File: config.mk
export PLATFORM = ihp-sg13g2
export DESIGN_NAME = rec_player
export DESIGN_NICKNAME = d
export VERILOG_FILES = /design/src/rtl/rec_player_pkg.sv /design/src/rtl/rec_player_light.sv /design/src/rtl/rec_player.sv
export SDC_FILE = /design/constraint.sdc
export NUM_CORES = 1
export LEC_CHECK = 0
export BUFFER_PORTS_ARGS = -buffer_cell sg13g2_buf_2
export CAP_MARGIN = 20
export CELL_PAD_IN_SITES_DETAIL_PLACEMENT = 1
export CELL_PAD_IN_SITES_GLOBAL_PLACEMENT = 1
export CORE_ASPECT_RATIO = 0.6
export CORE_UTILIZATION = 40
export CTS_CLUSTER_DIAMETER = 50
export CTS_CLUSTER_SIZE = 6
export DETAILED_ROUTE_END_ITERATION = 10
export HOLD_SLACK_MARGIN = 0.08
export PLACE_DENSITY_LB_ADDON = 0.08
export RECOVER_POWER = 50
export SYNTH_ARGS = -nofsm -noshare
export SYNTH_HDL_FRONTEND = slang
export SYNTH_SLANG_ARGS = --single-unit
File: constraint.sdc
create_clock -name clk -period 1.6 [get_ports clk]
set_clock_uncertainty 0.15 [all_clocks]
set_input_delay 0 -clock clk [delete_from_list [all_inputs] [get_ports clk]]
set_output_delay 0 -clock clk [all_outputs]
set_load 0.01 [all_outputs]
File: src/rtl/rec_player_pkg.sv
`default_nettype none
// ============================================================================
// Module      : rec_player_pkg
// Description : Shared constants and helpers for the record player block.
//               Field widths of the record memory and Sound interface, the
//               record-memory entry layout and the playback-length clamp.
// Ports       : none (package)
// Config      : REC_PLAYER_LOOP_EN is consumed by rec_player, not here
// Revision    : 1.0 - initial release
// ============================================================================
package rec_player_pkg;

  localparam int OCTAVE_BITS   = 3;
  localparam int NOTE_BITS     = 4;
  localparam int LENGTH_BITS   = 3;
  localparam int NOTE_KEY_BITS = 7;
  localparam int REC_CNT_BITS  = 5;

  // Number of addressable record-memory entries.
  localparam int REC_DEPTH = 1 << REC_CNT_BITS;

  // One record-memory entry as presented on the read port.
  typedef struct packed {
    logic [OCTAVE_BITS-1:0] octave;
    logic [NOTE_BITS-1:0]   note;
    logic [LENGTH_BITS-1:0] length;
  } note_entry_t;

  // rec_len is one bit wider than the address so it can name a full memory;
  // anything beyond the memory depth is clamped so playback never wraps the
  // address and replays early entries.
  function automatic logic [REC_CNT_BITS:0] clamp_len(input logic [REC_CNT_BITS:0] len);
    logic [REC_CNT_BITS:0] depth;
    depth = (REC_CNT_BITS+1)'(REC_DEPTH);
    return (len > depth) ? depth : len;
  endfunction

endpackage : rec_player_pkg
`default_nettype wire

File: src/rtl/rec_player_light.sv
`default_nettype none
// ============================================================================
// Module      : rec_player_light
// Description : Light decoder. Maps a note code to a one-hot key LED
//               vector: note 1..NOTE_KEY_BITS lights key (note-1); note 0
//               (rest) and codes above the key count light nothing.
// Ports       : note [NOTE_BITS-1:0]     in  - note code
//               led  [NOTE_KEY_BITS-1:0] out - one-hot key LEDs
// Config      : none
// Revision    : 1.0 - initial release
// ============================================================================
module rec_player_light
  import rec_player_pkg::*;
(
  input  logic [NOTE_BITS-1:0]     note,
  output logic [NOTE_KEY_BITS-1:0] led
);

  for (genvar k = 0; k < NOTE_KEY_BITS; k++) begin : g_key
    assign led[k] = (note == NOTE_BITS'(k + 1));
  end

endmodule : rec_player_light
`default_nettype wire

File: src/rtl/rec_player.sv
`default_nettype none
// ============================================================================
// Module      : rec_player
// Description : Plays back a recorded note sequence. Each entry is fetched
//               from the record memory, handed to the Sound block, held until
//               Sound reports the note finished, then followed by a silent
//               gap of GAP_CYCLES clocks (frozen while pause is high).
// Ports       : clk, rst (async, active-high)
//               en, start (rising edge), pause (level)
//               rec_len [REC_CNT_BITS:0]        - recorded entry count
//               rd_en, rd_addr                  - record-memory read request
//               rd_octave, rd_note, rd_length   - read data, 1 cycle after rd_en
//               snd_en, snd_octave, snd_note, snd_length - Sound request
//               snd_over                        - Sound idle/finished
//               playing, done (1-cycle pulse), note_led (one-hot)
// Config      : REC_PLAYER_LOOP_EN - when defined, playback wraps to entry 0
//               after the last entry and runs until en=0 or rst.
// Revision    : 1.0 - initial release
// ============================================================================
module rec_player
  import rec_player_pkg::*;
#(
  parameter int GAP_CYCLES = 1000  // silent cycles between notes, >= 1
) (
  input  logic                     clk,
  input  logic                     rst,
  input  logic                     en,
  input  logic                     start,
  input  logic                     pause,
  input  logic [REC_CNT_BITS:0]    rec_len,
  output logic                     rd_en,
  output logic [REC_CNT_BITS-1:0]  rd_addr,
  input  logic [OCTAVE_BITS-1:0]   rd_octave,
  input  logic [NOTE_BITS-1:0]     rd_note,
  input  logic [LENGTH_BITS-1:0]   rd_length,
  output logic                     snd_en,
  output logic [OCTAVE_BITS-1:0]   snd_octave,
  output logic [NOTE_BITS-1:0]     snd_note,
  output logic [LENGTH_BITS-1:0]   snd_length,
  input  logic                     snd_over,
  output logic                     playing,
  output logic                     done,
  output logic [NOTE_KEY_BITS-1:0] note_led
);

  localparam int GAP_W = (GAP_CYCLES > 1) ? $clog2(GAP_CYCLES) : 1;
  localparam logic [GAP_W-1:0] GAP_LAST = GAP_W'(GAP_CYCLES - 1);

  typedef enum logic [2:0] {
    IDLE   = 3'd0,
    FETCH  = 3'd1,
    LOAD   = 3'd2,
    PLAY   = 3'd3,
    GAP    = 3'd4,
    FINISH = 3'd5
  } state_t;

  state_t                  state;
  logic                    start_q;
  logic [REC_CNT_BITS-1:0] index;
  logic [REC_CNT_BITS:0]   eff_len;
  logic [GAP_W-1:0]        gap_cnt;
  logic                    armed;

  logic                    start_rise;
  logic [REC_CNT_BITS:0]   last_full;
  logic [REC_CNT_BITS-1:0] last_idx;
  logic [NOTE_KEY_BITS-1:0] led_dec;
  note_entry_t             rd_entry;

  assign start_rise = start & ~start_q;
  // eff_len is at least 1 whenever the FSM is past IDLE, so no underflow.
  assign last_full  = eff_len - 1'b1;
  assign last_idx   = last_full[REC_CNT_BITS-1:0];
  assign rd_entry   = '{octave: rd_octave, note: rd_note, length: rd_length};

  rec_player_light u_light (
    .note (rd_entry.note),
    .led  (led_dec)
  );

  always_ff @(posedge clk or posedge rst) begin
    if (rst) begin
      state      <= IDLE;
      start_q    <= 1'b0;
      index      <= '0;
      eff_len    <= '0;
      gap_cnt    <= '0;
      armed      <= 1'b0;
      rd_en      <= 1'b0;
      rd_addr    <= '0;
      snd_en     <= 1'b0;
      snd_octave <= '0;
      snd_note   <= '0;
      snd_length <= '0;
      playing    <= 1'b0;
      done       <= 1'b0;
      note_led   <= '0;
    end else begin
      start_q <= start;

      if (!en) begin
        // Disable wins over everything, including a start edge this cycle.
        state    <= IDLE;
        rd_en    <= 1'b0;
        snd_en   <= 1'b0;
        note_led <= '0;
        done     <= 1'b0;
        playing  <= 1'b0;
        armed    <= 1'b0;
        gap_cnt  <= '0;
      end else begin
        rd_en <= 1'b0;
        done  <= 1'b0;

        case (state)
          IDLE: begin
            if (start_rise) begin
              playing <= 1'b1;
              if (rec_len != '0) begin
                index   <= '0;
                eff_len <= clamp_len(rec_len);
                rd_en   <= 1'b1;
                rd_addr <= '0;
                state   <= FETCH;
              end else begin
                done     <= 1'b1;
                note_led <= '0;
                state    <= FINISH;
              end
            end
          end

          // rd_en is high for exactly this one state cycle.
          FETCH: begin
            state <= LOAD;
          end

          LOAD: begin
            snd_octave <= rd_entry.octave;
            snd_note   <= rd_entry.note;
            snd_length <= rd_entry.length;
            note_led   <= led_dec;
            snd_en     <= 1'b1;
            armed      <= 1'b0;
            state      <= PLAY;
          end

          // Sound may still show idle (over=1) when the request goes out;
          // the note only ends after over has been seen low at least once.
          PLAY: begin
            if (!snd_over) begin
              armed <= 1'b1;
            end else if (armed) begin
              snd_en  <= 1'b0;
              armed   <= 1'b0;
              gap_cnt <= '0;
              state   <= GAP;
            end
          end

          GAP: begin
            if (!pause) begin
              if (gap_cnt == GAP_LAST) begin
                gap_cnt <= '0;
                if (index == last_idx) begin
`ifdef REC_PLAYER_LOOP_EN
                  // End of a pass: report it and start over at entry 0.
                  done    <= 1'b1;
                  index   <= '0;
                  rd_addr <= '0;
                  rd_en   <= 1'b1;
                  state   <= FETCH;
`else
                  done     <= 1'b1;
                  note_led <= '0;
                  state    <= FINISH;
`endif
                end else begin
                  index   <= index + 1'b1;
                  rd_addr <= index + 1'b1;
                  rd_en   <= 1'b1;
                  state   <= FETCH;
                end
              end else begin
                gap_cnt <= gap_cnt + GAP_W'(1);
              end
            end
          end

          // done is high during this state; it and playing fall together.
          FINISH: begin
            note_led <= '0;
            playing  <= 1'b0;
            state    <= IDLE;
          end

          default: begin
            snd_en   <= 1'b0;
            note_led <= '0;
            playing  <= 1'b0;
            state    <= IDLE;
          end
        endcase
      end
    end
  end

endmodule : rec_player
`default_nettype wire

File: ihp-sg13g2_excerpts/config.mk
# From ihp-sg13g2/config.mk (excerpt)
# The design's config.mk overrides what is set with ?=.
export DONT_USE_CELLS += \
sg13g2_lgcp_1 \
sg13g2_sighold \
sg13g2_slgcp_1 \
sg13g2_dfrbp_2
export IO_PLACER_V ?= Metal2
export IO_PLACER_H ?= Metal3
export CORE_MARGIN ?= 17.5
export PLACE_DENSITY ?= 0.65
export MIN_ROUTING_LAYER    ?= Metal2
export MAX_ROUTING_LAYER    ?= Metal5
File: ihp-sg13g2_excerpts/tech.lef
# From ihp-sg13g2/lef/sg13g2_tech.lef (excerpt)
LAYER Metal1
  TYPE ROUTING ;
  DIRECTION HORIZONTAL ;
  PITCH 0.42 ;
  WIDTH 0.16 ;
END Metal1
LAYER Metal2
  TYPE ROUTING ;
  DIRECTION VERTICAL ;
  PITCH 0.48 ;
  WIDTH 0.20 ;
END Metal2
LAYER Metal3
  TYPE ROUTING ;
  DIRECTION HORIZONTAL ;
  PITCH 0.42 ;
  WIDTH 0.20 ;
END Metal3
LAYER Metal4
  TYPE ROUTING ;
  DIRECTION VERTICAL ;
  PITCH 0.48 ;
  WIDTH 0.20 ;
END Metal4
LAYER Metal5
  TYPE ROUTING ;
  DIRECTION HORIZONTAL ;
  PITCH 0.42 ;
  WIDTH 0.20 ;
END Metal5
# From ihp-sg13g2/lef/sg13g2_stdcell.lef (excerpt)
SITE CoreSite
  CLASS CORE ;
  SIZE 0.48 BY 3.78 ;
END CoreSite
File: ihp-sg13g2_excerpts/setRC.tcl
# From ihp-sg13g2/setRC.tcl (excerpt)
# Resistance in kohm and capacitance in pF, per um of wire. Final timing uses extracted values instead.
set_layer_rc -layer Metal2 -resistance 2.53519E-03 -capacitance 1.69121E-04
set_layer_rc -layer Metal3 -resistance 1.54329E-03 -capacitance 1.82832E-04
set_layer_rc -layer Metal4 -resistance 6.31424E-04 -capacitance 1.66454E-04
set_layer_rc -layer Metal5 -resistance 6.84051E-04 -capacitance 8.57431E-05
set_wire_rc -signal -resistance 2.07259E-03 -capacitance 1.73072E-04
set_wire_rc -clock -resistance 2.48603E-03 -capacitance 1.44812E-04
File: ihp-sg13g2_excerpts/cells.lib
/* Parts of the Liberty data used for synthesis and timing (excerpt, values as in the source). It
   holds, for a selection of cell families, the type with the most total area after synthesis of the
   first run. Some cells of the worst setup path after synthesis of the first run are included. Some
   of that path's arcs have their delay table, with only the index points near the path's slews and
   loads. Where several tables fit an arc's edges, the slowest sets its delay; tables that set no
   delay on this path are left out. Other cells, attributes and tables are omitted. */
/* ihp-sg13g2/lib/sg13g2_stdcell_typ_1p20V_25C.lib */
library (sg13g2_stdcell_typ_1p20V_25C) {
  delay_model : table_lookup;
  capacitive_load_unit (1,pf);
  leakage_power_unit : "1pW";
  time_unit : "1ns";
  voltage_unit : "1V";
  nom_temperature : 25;
  nom_voltage : 1.2;
  operating_conditions (sg13g2_stdcell_typ_1p20V_25C) {
    process : 1;
    temperature : 25;
    voltage : 1.2;
  }
  lu_table_template (TIMING_DELAY_7x7ds1) {
    variable_1 : input_net_transition;
    variable_2 : total_output_net_capacitance;
  }
  cell (sg13g2_buf_4) {
    area : 14.5152;
    pin (X) {
      direction : "output";
      function : "A";
      timing () {
        related_pin : "A";
        timing_sense : positive_unate;
        timing_type : combinational;
        cell_fall (TIMING_DELAY_7x7ds1) {
          index_1 ("0.0186, 0.0966");
          index_2 ("0.001, 0.0936");
          values ( \
            "0.0624446, 0.126646", \
            "0.0998451, 0.165055" \
          );
        }
      }
    }
    pin (A) {
      direction : "input";
      capacitance : 0.00370215;
    }
  }
  cell (sg13g2_dfrbpq_1) {
    area : 48.9888;
    cell_leakage_power : 510.516;
    pin (Q) {
      direction : "output";
      function : "IQ";
      timing () {
        related_pin : "CLK";
        timing_sense : non_unate;
        timing_type : rising_edge;
        cell_rise (TIMING_DELAY_7x7ds1) {
          index_1 ("0.0186, 0.0966");
          index_2 ("0.001, 0.0234, 0.039");
          values ( \
            "0.156312, 0.221556, 0.264872", \
            "0.193883, 0.259702, 0.303134" \
          );
        }
      }
    }
    pin (CLK) {
      direction : "input";
      capacitance : 0.00276968;
    }
    pin (D) {
      direction : "input";
      capacitance : 0.00141962;
    }
    pin (RESET_B) {
      direction : "input";
      capacitance : 0.00508666;
    }
    ff (IQ,IQN) {
      clear : "RESET_B'";
      clocked_on : "CLK";
      next_state : "D";
    }
  }
  cell (sg13g2_mux2_1) {
    area : 18.144;
    cell_leakage_power : 246.339;
    pin (X) {
      direction : "output";
      function : "(!S*A0)+(S*A1)";
      timing () {
        related_pin : "S";
        timing_sense : negative_unate;
        timing_type : combinational;
        when : "(A0 * !A1)";
        cell_fall (TIMING_DELAY_7x7ds1) {
          index_1 ("0.0186, 0.0966, 0.174");
          index_2 ("0.001, 0.0234");
          values ( \
            "0.138607, 0.204684", \
            "0.171992, 0.237997", \
            "0.193266, 0.259153" \
          );
        }
      }
    }
    pin (A0) {
      direction : "input";
      capacitance : 0.00278055;
    }
    pin (A1) {
      direction : "input";
      capacitance : 0.00288461;
    }
    pin (S) {
      direction : "input";
      capacitance : 0.00505031;
    }
  }
  cell (sg13g2_nand4_1) {
    area : 10.8864;
    pin (Y) {
      direction : "output";
      function : "!(A*B*C*D)";
      timing () {
        related_pin : "C";
        timing_sense : negative_unate;
        timing_type : combinational;
        cell_fall (TIMING_DELAY_7x7ds1) {
          index_1 ("0.0186, 0.0966");
          index_2 ("0.001, 0.0234");
          values ( \
            "0.0791897, 0.257114", \
            "0.10484, 0.287102" \
          );
        }
      }
    }
    pin (A) {
      direction : "input";
      capacitance : 0.00287103;
    }
    pin (B) {
      direction : "input";
      capacitance : 0.00301034;
    }
    pin (C) {
      direction : "input";
      capacitance : 0.00302907;
    }
    pin (D) {
      direction : "input";
      capacitance : 0.00299934;
    }
  }
  cell (sg13g2_nor4_2) {
    area : 21.7728;
    pin (Y) {
      direction : "output";
      function : "!(A+B+C+D)";
      timing () {
        related_pin : "C";
        timing_sense : negative_unate;
        timing_type : combinational;
        cell_rise (TIMING_DELAY_7x7ds1) {
          index_1 ("0.0186, 0.0966, 0.174");
          index_2 ("0.001, 0.0468");
          values ( \
            "0.0914896, 0.366506", \
            "0.115165, 0.392629", \
            "0.13108, 0.416917" \
          );
        }
      }
    }
    pin (A) {
      direction : "input";
      capacitance : 0.00575888;
    }
    pin (B) {
      direction : "input";
      capacitance : 0.00571716;
    }
    pin (C) {
      direction : "input";
      capacitance : 0.00567206;
    }
    pin (D) {
      direction : "input";
      capacitance : 0.00553397;
    }
  }
  cell (sg13g2_o21ai_1) {
    area : 9.072;
    cell_leakage_power : 126.64;
    pin (Y) {
      direction : "output";
      function : "!((A1+A2)*B1)";
      timing () {
        related_pin : "B1";
        timing_sense : negative_unate;
        timing_type : combinational;
        when : "(!A1 * A2)";
        cell_fall (TIMING_DELAY_7x7ds1) {
          index_1 ("0.0186, 0.0966, 0.174");
          index_2 ("0.001, 0.0234, 0.039");
          values ( \
            "0.0305325, 0.125421, 0.189685", \
            "0.0513187, 0.164905, 0.230136", \
            "0.0623565, 0.198658, 0.268314" \
          );
        }
      }
    }
    pin (A1) {
      direction : "input";
      capacitance : 0.00337155;
    }
    pin (A2) {
      direction : "input";
      capacitance : 0.0033406;
    }
    pin (B1) {
      direction : "input";
      capacitance : 0.00320963;
    }
  }
}
* The excerpt's cells in the synthesized netlist of the first run
Cells by type:
- dfrbpq_1 | number 46, area 2253.5 um2
- o21ai_1 | number 38, area 344.7 um2
- mux2_1 | number 12, area 217.7 um2
- nand4_1 | number 6, area 65.3 um2
- nor4_2 | number 2, area 43.5 um2
- buf_4 | number 2, area 29.0 um2
- other types (26) | number 158, area 1409.7 um2
- total | number 264, area 4363.6 um2

* Cell delays on the worst setup path before layout of the first run
Ideal clock, no wire load.
Launch: path kind register to register, clock arrival at the launching flip-flop 0.0000 ns
Arcs:
- dfrbpq_1 | pins CLK -> Q, transitions rise -> rise, input transition 0.0000 ns, load capacitance 0.0158 pF, cell delay 0.1904 ns
- nand4_1 | pins C -> Y, transitions rise -> fall, input transition 0.0740 ns, load capacitance 0.0085 pF, cell delay 0.1579 ns
- nor4_2 | pins C -> Y, transitions fall -> rise, input transition 0.1333 ns, load capacitance 0.0172 pF, cell delay 0.2225 ns
- and2_1 | pins B -> X, transitions rise -> rise, input transition 0.2114 ns, load capacitance 0.0033 pF, cell delay 0.1375 ns
- o21ai_1 | pins B1 -> Y, transitions rise -> fall, input transition 0.0325 ns, load capacitance 0.0036 pF, cell delay 0.0454 ns
- buf_4 | pins A -> X, transitions fall -> fall, input transition 0.0513 ns, load capacitance 0.0275 pF, cell delay 0.0966 ns
- nor4_2 | pins C -> Y, transitions fall -> rise, input transition 0.0366 ns, load capacitance 0.0051 pF, cell delay 0.1216 ns
- mux2_1 | pins S -> X, transitions rise -> fall, input transition 0.1126 ns, load capacitance 0.0014 pF, cell delay 0.1776 ns
End of the path: arrival 1.1495 ns, required time 1.3282 ns, path slack 0.1788 ns

==> impl_metrics.json, run 1 <==
{
  "vdd_drop_max_mv": 3.29,
  "synth_nets": 286,
  "postRouteAntennaNets": 0,
  "portBuffers": 47,
  "final_nets": 403,
  "seq_area_frac_synth_pct": 51.6,
  "dp_hpwl_um": 7080,
  "dp_cells": 333,
  "crit_path_max_fanout": 5,
  "max_slew.worst_pin.slew_ns": 0.354,
  "fmax_mhz": 635,
  "syn_inst": 264,
  "cts.path.max_buffers": 2,
  "grt_pass1_vias": 2513,
  "synth_area_um2": 4360,
  "setup_viol": 0,
  "grt_max_degree": 9,
  "synth.distinct_cells": 32,
  "ys_seq_elements": 46,
  "cts.sinks": 46,
  "die_area_um2": 19700,
  "cts_tree": "built",
  "max_slew_margin_pct": 85.9,
  "die_y_um": 116,
  "gp_congestion": 0.465,
  "n_tap_cell": 0,
  "finalCritPeriodShare_pct": 98.4,
  "hold_viol": 0,
  "drt-pass1-iter-count": 4,
  "yosys_warnings": 1,
  "crit_path_start_kind": "flop",
  "die_x_um": 170,
  "hold_depth": 2,
  "cts-root-buf": "buf_4",
  "drv_cap": 0,
  "overflow": 0,
  "fin_crit_ns": 1.57,
  "rr_worst_depth": 8,
  "timing.rr.start": "eff_len[0]",
  "wl_um": 9850,
  "r2r_slack_ns": 0.03,
  "drive_above_1_share_pct": 15.2,
  "grt_pass1_wl_um": 16000,
  "crit_type": "reg2reg",
  "holdPathEnd": "note_led[4]",
  "antennaDiodeCount": 0,
  "hold_path.class": "reg2reg",
  "drv_fanout": 0,
  "slew_violations": 0,
  "htreeDepth": 3,
  "wl_per_cell_um": 25.9,
  "cp.required_ns": 1.57,
  "antenna_found_initial": 0,
  "pin_count": 48,
  "area_growth_syn_to_layout_pct": 28.6,
  "grt_util_all_layers_pct": 7.07,
  "synth_ff_type": "dfrbpq_1",
  "clkTransAtPathRegs_ns": 0.05,
  "final_util_pct": 52.6,
  "power_density_nw_per_um2": 500,
  "row_count": 21,
  "vias": 2266,
  "cp.arrival_ns": 1.55,
  "p_total_uw": 2810,
  "endpoint_kind": "flop",
  "fp.coreArea_um2": 10700,
  "drc_errors": 0,
  "status": "complete, no violations",
  "p_leak_uw": 0.311,
  "syn_area_per_cell_um2": 16.5,
  "start_util_pct": 40.9,
  "min-delay-start": "note_led[4]",
  "reg2reg_to": "index[1]",
  "clock_latency_ns": 0.23,
  "rsz0062_at_grt": "true",
  "cts_buffers": 9,
  "final_cells": 381,
  "vias_per_cell": 5.95,
  "first_iter_violations": 100
}
[registers in the layout, summed over array words and instances (netlist names), 3 cells and up]
register	flops
state	3
note_led	7
snd_length	3
snd_note	4
eff_len	5
index	5
snd_octave	3
gap_cnt	10
[critical path, cell delays in order, from the launching register on]
cell and delay, ns:
dfrbpq_2 0.22, nor3_2 0.14, xnor2_1 0.09, a221oi_1 0.25, o21ai_1 0.15, buf_4 0.11, buf_1 0.06, nor3_1 0.11
mux2_1 0.19
[what timing repair did]
action,in CTS,in global routing
endpoints found under the hold margin,39,0
gates resized for setup,0,10
setup buffers,0,10
setup endpoints to repair,0,18
hold buffers,27,0
[kinds of logic (layout without fill, tap and decap cells)]
family                    after synthesis  after routing  share of synthesized area (%)
and+or+nand+nor                       122            122                           25.2
buffers and inverters                  20            137                           3.24
xor gates and xnor gates                5              5                           1.66
DFF                                    46             46                           51.6
AOI/OAI and AO/OA                      59             59                           13.3
muxes                                  12             12                           4.99
[power by group]
part / switching, uW / internal (uW)
clock: 262 / 211
sequential: 73.9 / 1790
combinational: 229 / 243
total: 565 / 2240
[layout make-up]
| cell class | count | area (um2) |
|---|---|---|
| fillers | 725 | 5060 |
| multi-input cells | 198 | 1980 |
| flip-flops and latches | 46 | 2260 |
| clock buffers | 9 | 131 |
| inverters | 12 | 67.1 |
| clock inverters | 2 | 10.9 |
| repair buffers | 114 | 1160 |
[per-stage QoR]
stage	worst slack, ns	setup TNS (ns)	area, um2	hold WS, ns
after floorplan	0.179	0	4360	-0.118
after global placement	0.0746	0	4960	-0.0451
after detailed placement	0.0237	0	4960	-0.0411
after CTS	0.00763	0	5540	0.153
after global routing	-0.0397	-0.0886	5610	0.154
final	0.0260	0	5610	0.150
[cell usage in the layout, fill, tap and decap left out, drive strengths merged]
master       instances
o21ai               38
nand2               29
or4                  1
dfrbpq              46
nor2b                7
and4                 2
a21oi               10
inv                 14
nand2b               9
nor3                 3
nor2                30
dlygate4sd3         27
nand3               11
mux2                12
nand3b               4
a221oi               4
or2                  4
nor4                 9
or3                  1
buf                 96
a21o                 5
and2                 6
nand4                6
a22oi                2
xor2                 2
xnor2                3
[cells in the mapped netlist (all sizes together), types with 5 or more instances]
cell | count | area (um2)
dfrbpq | 46 | 2250
a21o | 5 | 63.5
o21ai | 38 | 345
a21oi | 10 | 90.7
nor4 | 9 | 120
nor2b | 7 | 63.5
nand3 | 11 | 99.8
nor2 | 30 | 218
mux2 | 12 | 218
inv | 12 | 65.3
buf | 8 | 76.2
and2 | 6 | 54.4
nand2b | 9 | 81.6
nand2 | 29 | 214
nand4 | 6 | 65.3
[routing by layer]
layer,track usage [%],up-vias,wire (um)
Metal1,-,1196,-
Metal2,16.5,1058,5200
Metal3,12.2,12,4560
Metal4,0,0,86
Metal5,0,-,0
[how the worst max path moves through the flow]
stage / to / from / cells past startpoint / slack [ns]
floorplan: index[4] / gap_cnt[8] / 7 / 0.18
global placement: index[0] / index[3] / 7 / 0.07
detailed placement: index[0] / gap_cnt[8] / 7 / 0.02
CTS: index[0] / gap_cnt[8] / 7 / 0.008
global route: index[1] / eff_len[0] / 8 / -0.04
finish: index[1] / eff_len[0] / 8 / 0.03
No activity file was read; power rests on OpenSTA's default activity.
==> run 2, diff against run 1 <==
CELL_PAD_IN_SITES_DETAIL_PLACEMENT = unset   (was 1)
CELL_PAD_IN_SITES_GLOBAL_PLACEMENT = unset   (was 1)
REMOVE_ABC_BUFFERS = 1   (was unset)
==> run 2 against run 1 <==
  * Wire length shrank 9.0%
  * Maximum frequency grew 5.6%
  * Cell area grew 2.3%
  * Sequential share of layout area shrank 0.90 points
  * Global-route usage shrank 0.68 points
  * Sequential power is essentially flat
  * Critical endpoint is now gap_cnt[6]
  * Hold slack lost 0.0011 ns
  * Clock power shrank 1%
  * Highest routed layer unchanged
  * Largest cell class unchanged
==> impl_metrics.json, run 2 (synthesis gave the netlist of run 1 again) <==
{
  "status": "complete, no violations",
  "antenna_found_initial": 0,
  "largestRegisters": "gap_cnt x10, note_led x7",
  "first_iter_violations": 146,
  "layout_common_cells": "52 x buf_1, 41 x dfrbpq_1, 38 x o21ai_1",
  "cts_buffers": 9,
  "vdd_drop_max_mv": 3.68,
  "wl_per_cell_um": 23.2,
  "overflow": 0,
  "startpoint": "state[1]",
  "wl_um": 8970,
  "power_density_nw_per_um2": 488,
  "fmax_mhz": 671,
  "drc_errors": 0,
  "cts.path.max_buffers": 2,
  "hold_path.class": "reg2reg",
  "crit_type": "reg2reg",
  "final_area_um2": 5740,
  "die_y_um": 116,
  "fin_hold_ws_ns": 0.149,
  "drt-pass1-iter-count": 4,
  "crit_path_max_fanout": 8,
  "cp.required_ns": 1.55,
  "switching_power_uw": 546,
  "clkTransAtPathRegs_ns": 0.05,
  "row_count": 21,
  "cts.sinks": 46,
  "p_clk_share_pct": 16.7,
  "fp.coreArea_um2": 10700,
  "final_cells": 386,
  "cp.arrival_ns": 1.44,
  "setup_viol": 0,
  "largest_register_ffs": 10,
  "dp_cells": 330,
  "timing.rr.start": "state[1]",
  "fin_setup_tns_ns": 0,
  "cts_tree": "built",
  "n_tap_cell": 0,
  "p_int_uw": 2260,
  "die_x_um": 170,
  "drv_cap": 0,
  "cts-root-buf": "buf_4",
  "htreeDepth": 3,
  "max_flop_register": "gap_cnt",
  "die_area_um2": 19700,
  "portBuffers": 47,
  "max_slew_margin_pct": 83.4,
  "postRouteAntennaNets": 0,
  "gp_congestion": 0.489,
  "crit_path_start_kind": "flop",
  "fillers": 622,
  "drv_fanout": 0,
  "final_nets": 408,
  "vias": 2271,
  "grt_util_all_layers_pct": 6.39,
  "drive_above_1_share_pct": 14.5,
  "start_util_pct": 40.9,
  "p_leak_uw": 0.338,
  "grt_max_degree": 9,
  "max_slew.worst_pin.slew_ns": 0.417,
  "p_total_uw": 2800,
  "clock_latency_ns": 0.23,
  "postPlaceCellArea_um2": 4920,
  "hold_viol": 0,
  "switching_share_pct": 19.5,
  "power_frac_comb_pct": 17.1,
  "fin_crit_ns": 1.49,
  "vias_per_cell": 5.88,
  "p_seq_share_pct": 66.2,
  "grt_pass1_wl_um": 14600,
  "slew_violations": 0,
  "dp_hpwl_um": 6560,
  "min-delay-start": "note_led[4]",
  "pin_count": 48,
  "rsz0062_at_grt": "true",
  "area_growth_syn_to_layout_pct": 31.6,
  "final_common_cell": "buf_1",
  "antennaDiodeCount": 0,
  "grt_pass1_vias": 2435,
  "endpoint_kind": "flop",
  "finalCritPeriodShare_pct": 93.2
}
run 2: cell types whose count changed in the layout (fill, tap and decap cells not counted):
cell and change:
nor4_2 +2, dlygate4sd3_1 +10, nor3_1 -1, buf_8 -1, buf_1 -1, nor2_1 +2
nor2_2 -2, buf_2 -3, nor4_1 -2, inv_1 -1, nor3_2 +1, inv_2 +1
run 2: timing repair:
| item | 4_1_cts | 5_1_grt |
|---|---|---|
| endpoints found under the hold margin | 43 | 0 |
| hold buffers | 37 | 0 |
| gates resized for setup | 0 | 15 |
| setup endpoints to repair | 0 | 17 |
| setup buffers | 0 | 8 |
run 2: cell type report:
class | count | area, um2 | area share [%]
flip-flops and latches | 46 | 2260 | 39.4
multi-input cells | 198 | 2000 | 34.8
repair buffers | 119 | 1270 | 22.1
clock buffers | 9 | 131 | 2.28
inverters | 12 | 68.9 | 1.20
clock inverters | 2 | 10.9 | 0.190
run 2: routing by layer:
metal | GRT usage [%] | wire length (um) | vias up
Metal5 | 0 | 0 | -
Metal4 | 0 | 102 | 0
Metal3 | 11.7 | 4540 | 36
Metal2 | 14.0 | 4330 | 1029
Metal1 | - | - | 1206
run 2: worst paths after layout:
check                      depth (start not counted)           to  slack (ns)
hold / removal                                     2  note_led[4]        0.15
min in group asynchronous                          3  snd_note[1]        0.33
setup reg to reg                                   7   gap_cnt[6]        0.11
max in group asynchronous                          5   gap_cnt[1]        0.48
hold reg to reg                                    2  note_led[4]        0.15
setup / recovery                                   7   gap_cnt[6]        0.11
run 2: power groups by stage:
stage,Combinational [uW],Sequential [uW],Clock [uW]
final,479,1860,467
after detailed placement,439,1880,0
after global routing,535,1870,521
after floorplan,221,1890,0
after CTS,496,1860,487
after global placement,441,1880,0
run 2: through the flow:
| step | setup slack, ns | util (%) |
|---|---|---|
| 3_5_place_dp | 0.0103 | 46.1 |
| 2_1_floorplan | 0.126 | - |
| 5_1_grt | -0.0402 | 53.8 |
| 4_1_cts | 0.00328 | 53.1 |
| 6_report | 0.109 | 53.8 |
| 3_3_place_gp | 0.0335 | 46.1 |
run 2: worst max-delay path, stage by stage (launching register included):
cell	delay (ns)
dfrbpq_1	0.27
nand2_1	0.17
nor2b_1	0.11
nand2_1	0.12
o21ai_1	0.20
buf_4	0.22
o21ai_1	0.07
o21ai_1	0.05
==> run 3, diff against run 2 <==
REMOVE_ABC_BUFFERS = unset   (was 1)
==> run 3 against run 2 <==
  * First-iteration DRC count decreased by 37%
  * Combinational power increased by 4%
  * Core utilization increased by 0.10 points
  * Register-to-register slack got worse by 0.05 ns
  * Largest power group unchanged
  * Maximum frequency decreased by 3.3%
  * Highest routed layer is now Metal5
  * Die area unchanged
  * Global-route usage about the same
==> impl_metrics.json, run 3 (synthesis gave the netlist of run 1 again) <==
{
  "largestRegisters": "gap_cnt x10, note_led x7",
  "startpoint": "index[4]",
  "fillers": 618,
  "cp.required_ns": 1.57,
  "p_clk_share_pct": 16.4,
  "drv_fanout": 0,
  "crit_path_start_kind": "flop",
  "fin_hold_ws_ns": 0.116,
  "final_common_cell": "buf_1",
  "grt_util_all_layers_pct": 6.35,
  "p_leak_uw": 0.338,
  "final_cells": 391,
  "largest_register_ffs": 10,
  "vias": 2314,
  "status": "complete, no violations",
  "dp_cells": 327,
  "die_y_um": 116,
  "min-delay-start": "en",
  "drt-pass1-iter-count": 4,
  "fin_crit_ns": 1.54,
  "final_nets": 413,
  "n_tap_cell": 0,
  "cts_tree": "built",
  "cp_common_cell": "buf_1",
  "postRouteAntennaNets": 0,
  "path_delay_family": "compound AO/OA/AOI/OAI gates",
  "clock_latency_ns": 0.23,
  "drc_errors": 0,
  "die_area_um2": 19700,
  "layout_setup_ws_ns": 0.0592,
  "htreeDepth": 3,
  "endpoint_kind": "flop",
  "cp.arrival_ns": 1.51,
  "p_seq_share_pct": 66.0,
  "max_flop_register": "gap_cnt",
  "max_slew.worst_pin.slew_ns": 0.273,
  "area_growth_syn_to_layout_pct": 31.8,
  "power_frac_comb_pct": 17.6,
  "dp_hpwl_um": 6530,
  "fmax_mhz": 649,
  "cpPeakStageDelay_ns": 0.21,
  "first_iter_violations": 92,
  "cts.sinks": 46,
  "hold_depth": 6,
  "crit_type": "reg2reg",
  "power_density_nw_per_um2": 490,
  "r2r_slack_ns": 0.06,
  "layout_common_cells": "60 x buf_1, 39 x dfrbpq_1, 38 x o21ai_1",
  "finalCritPeriodShare_pct": 96.3,
  "rr_worst_depth": 8,
  "die_x_um": 170,
  "crit_path_top_delay_cell": "dfrbpq_2",
  "final_util_pct": 53.9,
  "cts_buffers": 9,
  "preCtsSetupSlack_ns": 0.0462,
  "row_count": 21,
  "path_buf_inv": 2,
  "grt_pass1_vias": 2412,
  "setup_viol": 0,
  "max_slew_margin_pct": 89.1,
  "fp.coreArea_um2": 10700,
  "critical_path.cell_chain": "xor2_1 > buf_1 > nor2_1 > a221oi_1 > o21ai_1 > buf_1 > nor4_2 > mux2_1",
  "start_util_pct": 40.9,
  "switching_share_pct": 19.6,
  "wl_um": 9120,
  "holdPathEnd": "state[0]",
  "antennaDiodeCount": 0,
  "hold_path.class": "in2reg",
  "pin_count": 48,
  "grt_max_degree": 9,
  "overflow": 0,
  "drv_cap": 0,
  "rsz0062_at_grt": "true",
  "clkTransAtPathRegs_ns": 0.05,
  "vdd_drop_max_mv": 5.39,
  "antenna_found_initial": 0,
  "switching_power_uw": 552,
  "reg2reg_to": "index[4]",
  "cts-root-buf": "buf_4",
  "wl_per_cell_um": 23.3,
  "cts.path.max_buffers": 2,
  "crit_path_max_fanout": 4,
  "vias_per_cell": 5.92,
  "timing.rr.start": "index[4]",
  "slew_violations": 0,
  "drive_above_1_share_pct": 13.3,
  "portBuffers": 47,
  "gp_congestion": 0.470,
  "hold_viol": 0,
  "p_int_uw": 2270,
  "grt_pass1_wl_um": 14400
}
-- run 3: changes by cell type in the layout (fill, tap and decap cells not counted), sizes merged --
cell and change:
buf +5
-- run 3: how the worst max path moves through the flow --
stage / slack, ns / end / cells after the start
global route: -0.04 / index[4] / 8
finish: 0.06 / index[4] / 8
detailed placement: 0.05 / index[1] / 7
floorplan: 0.18 / index[4] / 7
CTS: 0.04 / index[1] / 7
global placement: 0.07 / index[1] / 7
-- run 3: power groups by stage --
stage	logic (uW)	clock network (uW)	registers, uW
after floorplan	229	0	1890
final	496	463	1860
after global routing	546	518	1870
after global placement	439	0	1880
after detailed placement	441	0	1880
after CTS	491	476	1860
-- run 3: per-stage QoR --
step	setup TNS, ns	cell area [um2]	power [uW]
3_5_place_dp	0	4910	2320
5_1_grt	-0.116	5750	2940
2_1_floorplan	0	4360	2120
3_3_place_gp	0	4910	2310
6_report	0	5750	2820
4_1_cts	0	5640	2820
-- run 3: metal layers --
metal / up-vias / track usage, % / routed length [um]
Metal5: - / 0 / 5
Metal4: 2 / 0 / 197
Metal3: 37 / 11.6 / 4410
Metal2: 1062 / 14.0 / 4510
Metal1: 1213 / - / -
-- run 3: worst register-to-register path, stage by stage, from the launching register on --
cell and delay, ns:
dfrbpq_2 0.21, xor2_1 0.14, buf_1 0.11, nor2_1 0.04, a221oi_1 0.21, o21ai_1 0.13
buf_1 0.09, nor4_2 0.15, mux2_1 0.20
-- run 3: area by class of cell --
cell class,count,area [um2],share of cell area (%)
clock buffer,9,131,2.27
sequential,46,2270,39.4
clock inverter,2,10.9,0.189
multi-input combinational,198,1980,34.4
timing repair buffer,124,1300,22.6
inverter,12,65.3,1.14
-- run 3: timing repair --
action,in CTS,in global routing
setup endpoints to repair,0,14
gates resized for setup,0,9
hold endpoints to repair,38,1
hold buffers,36,1
setup buffers,0,16
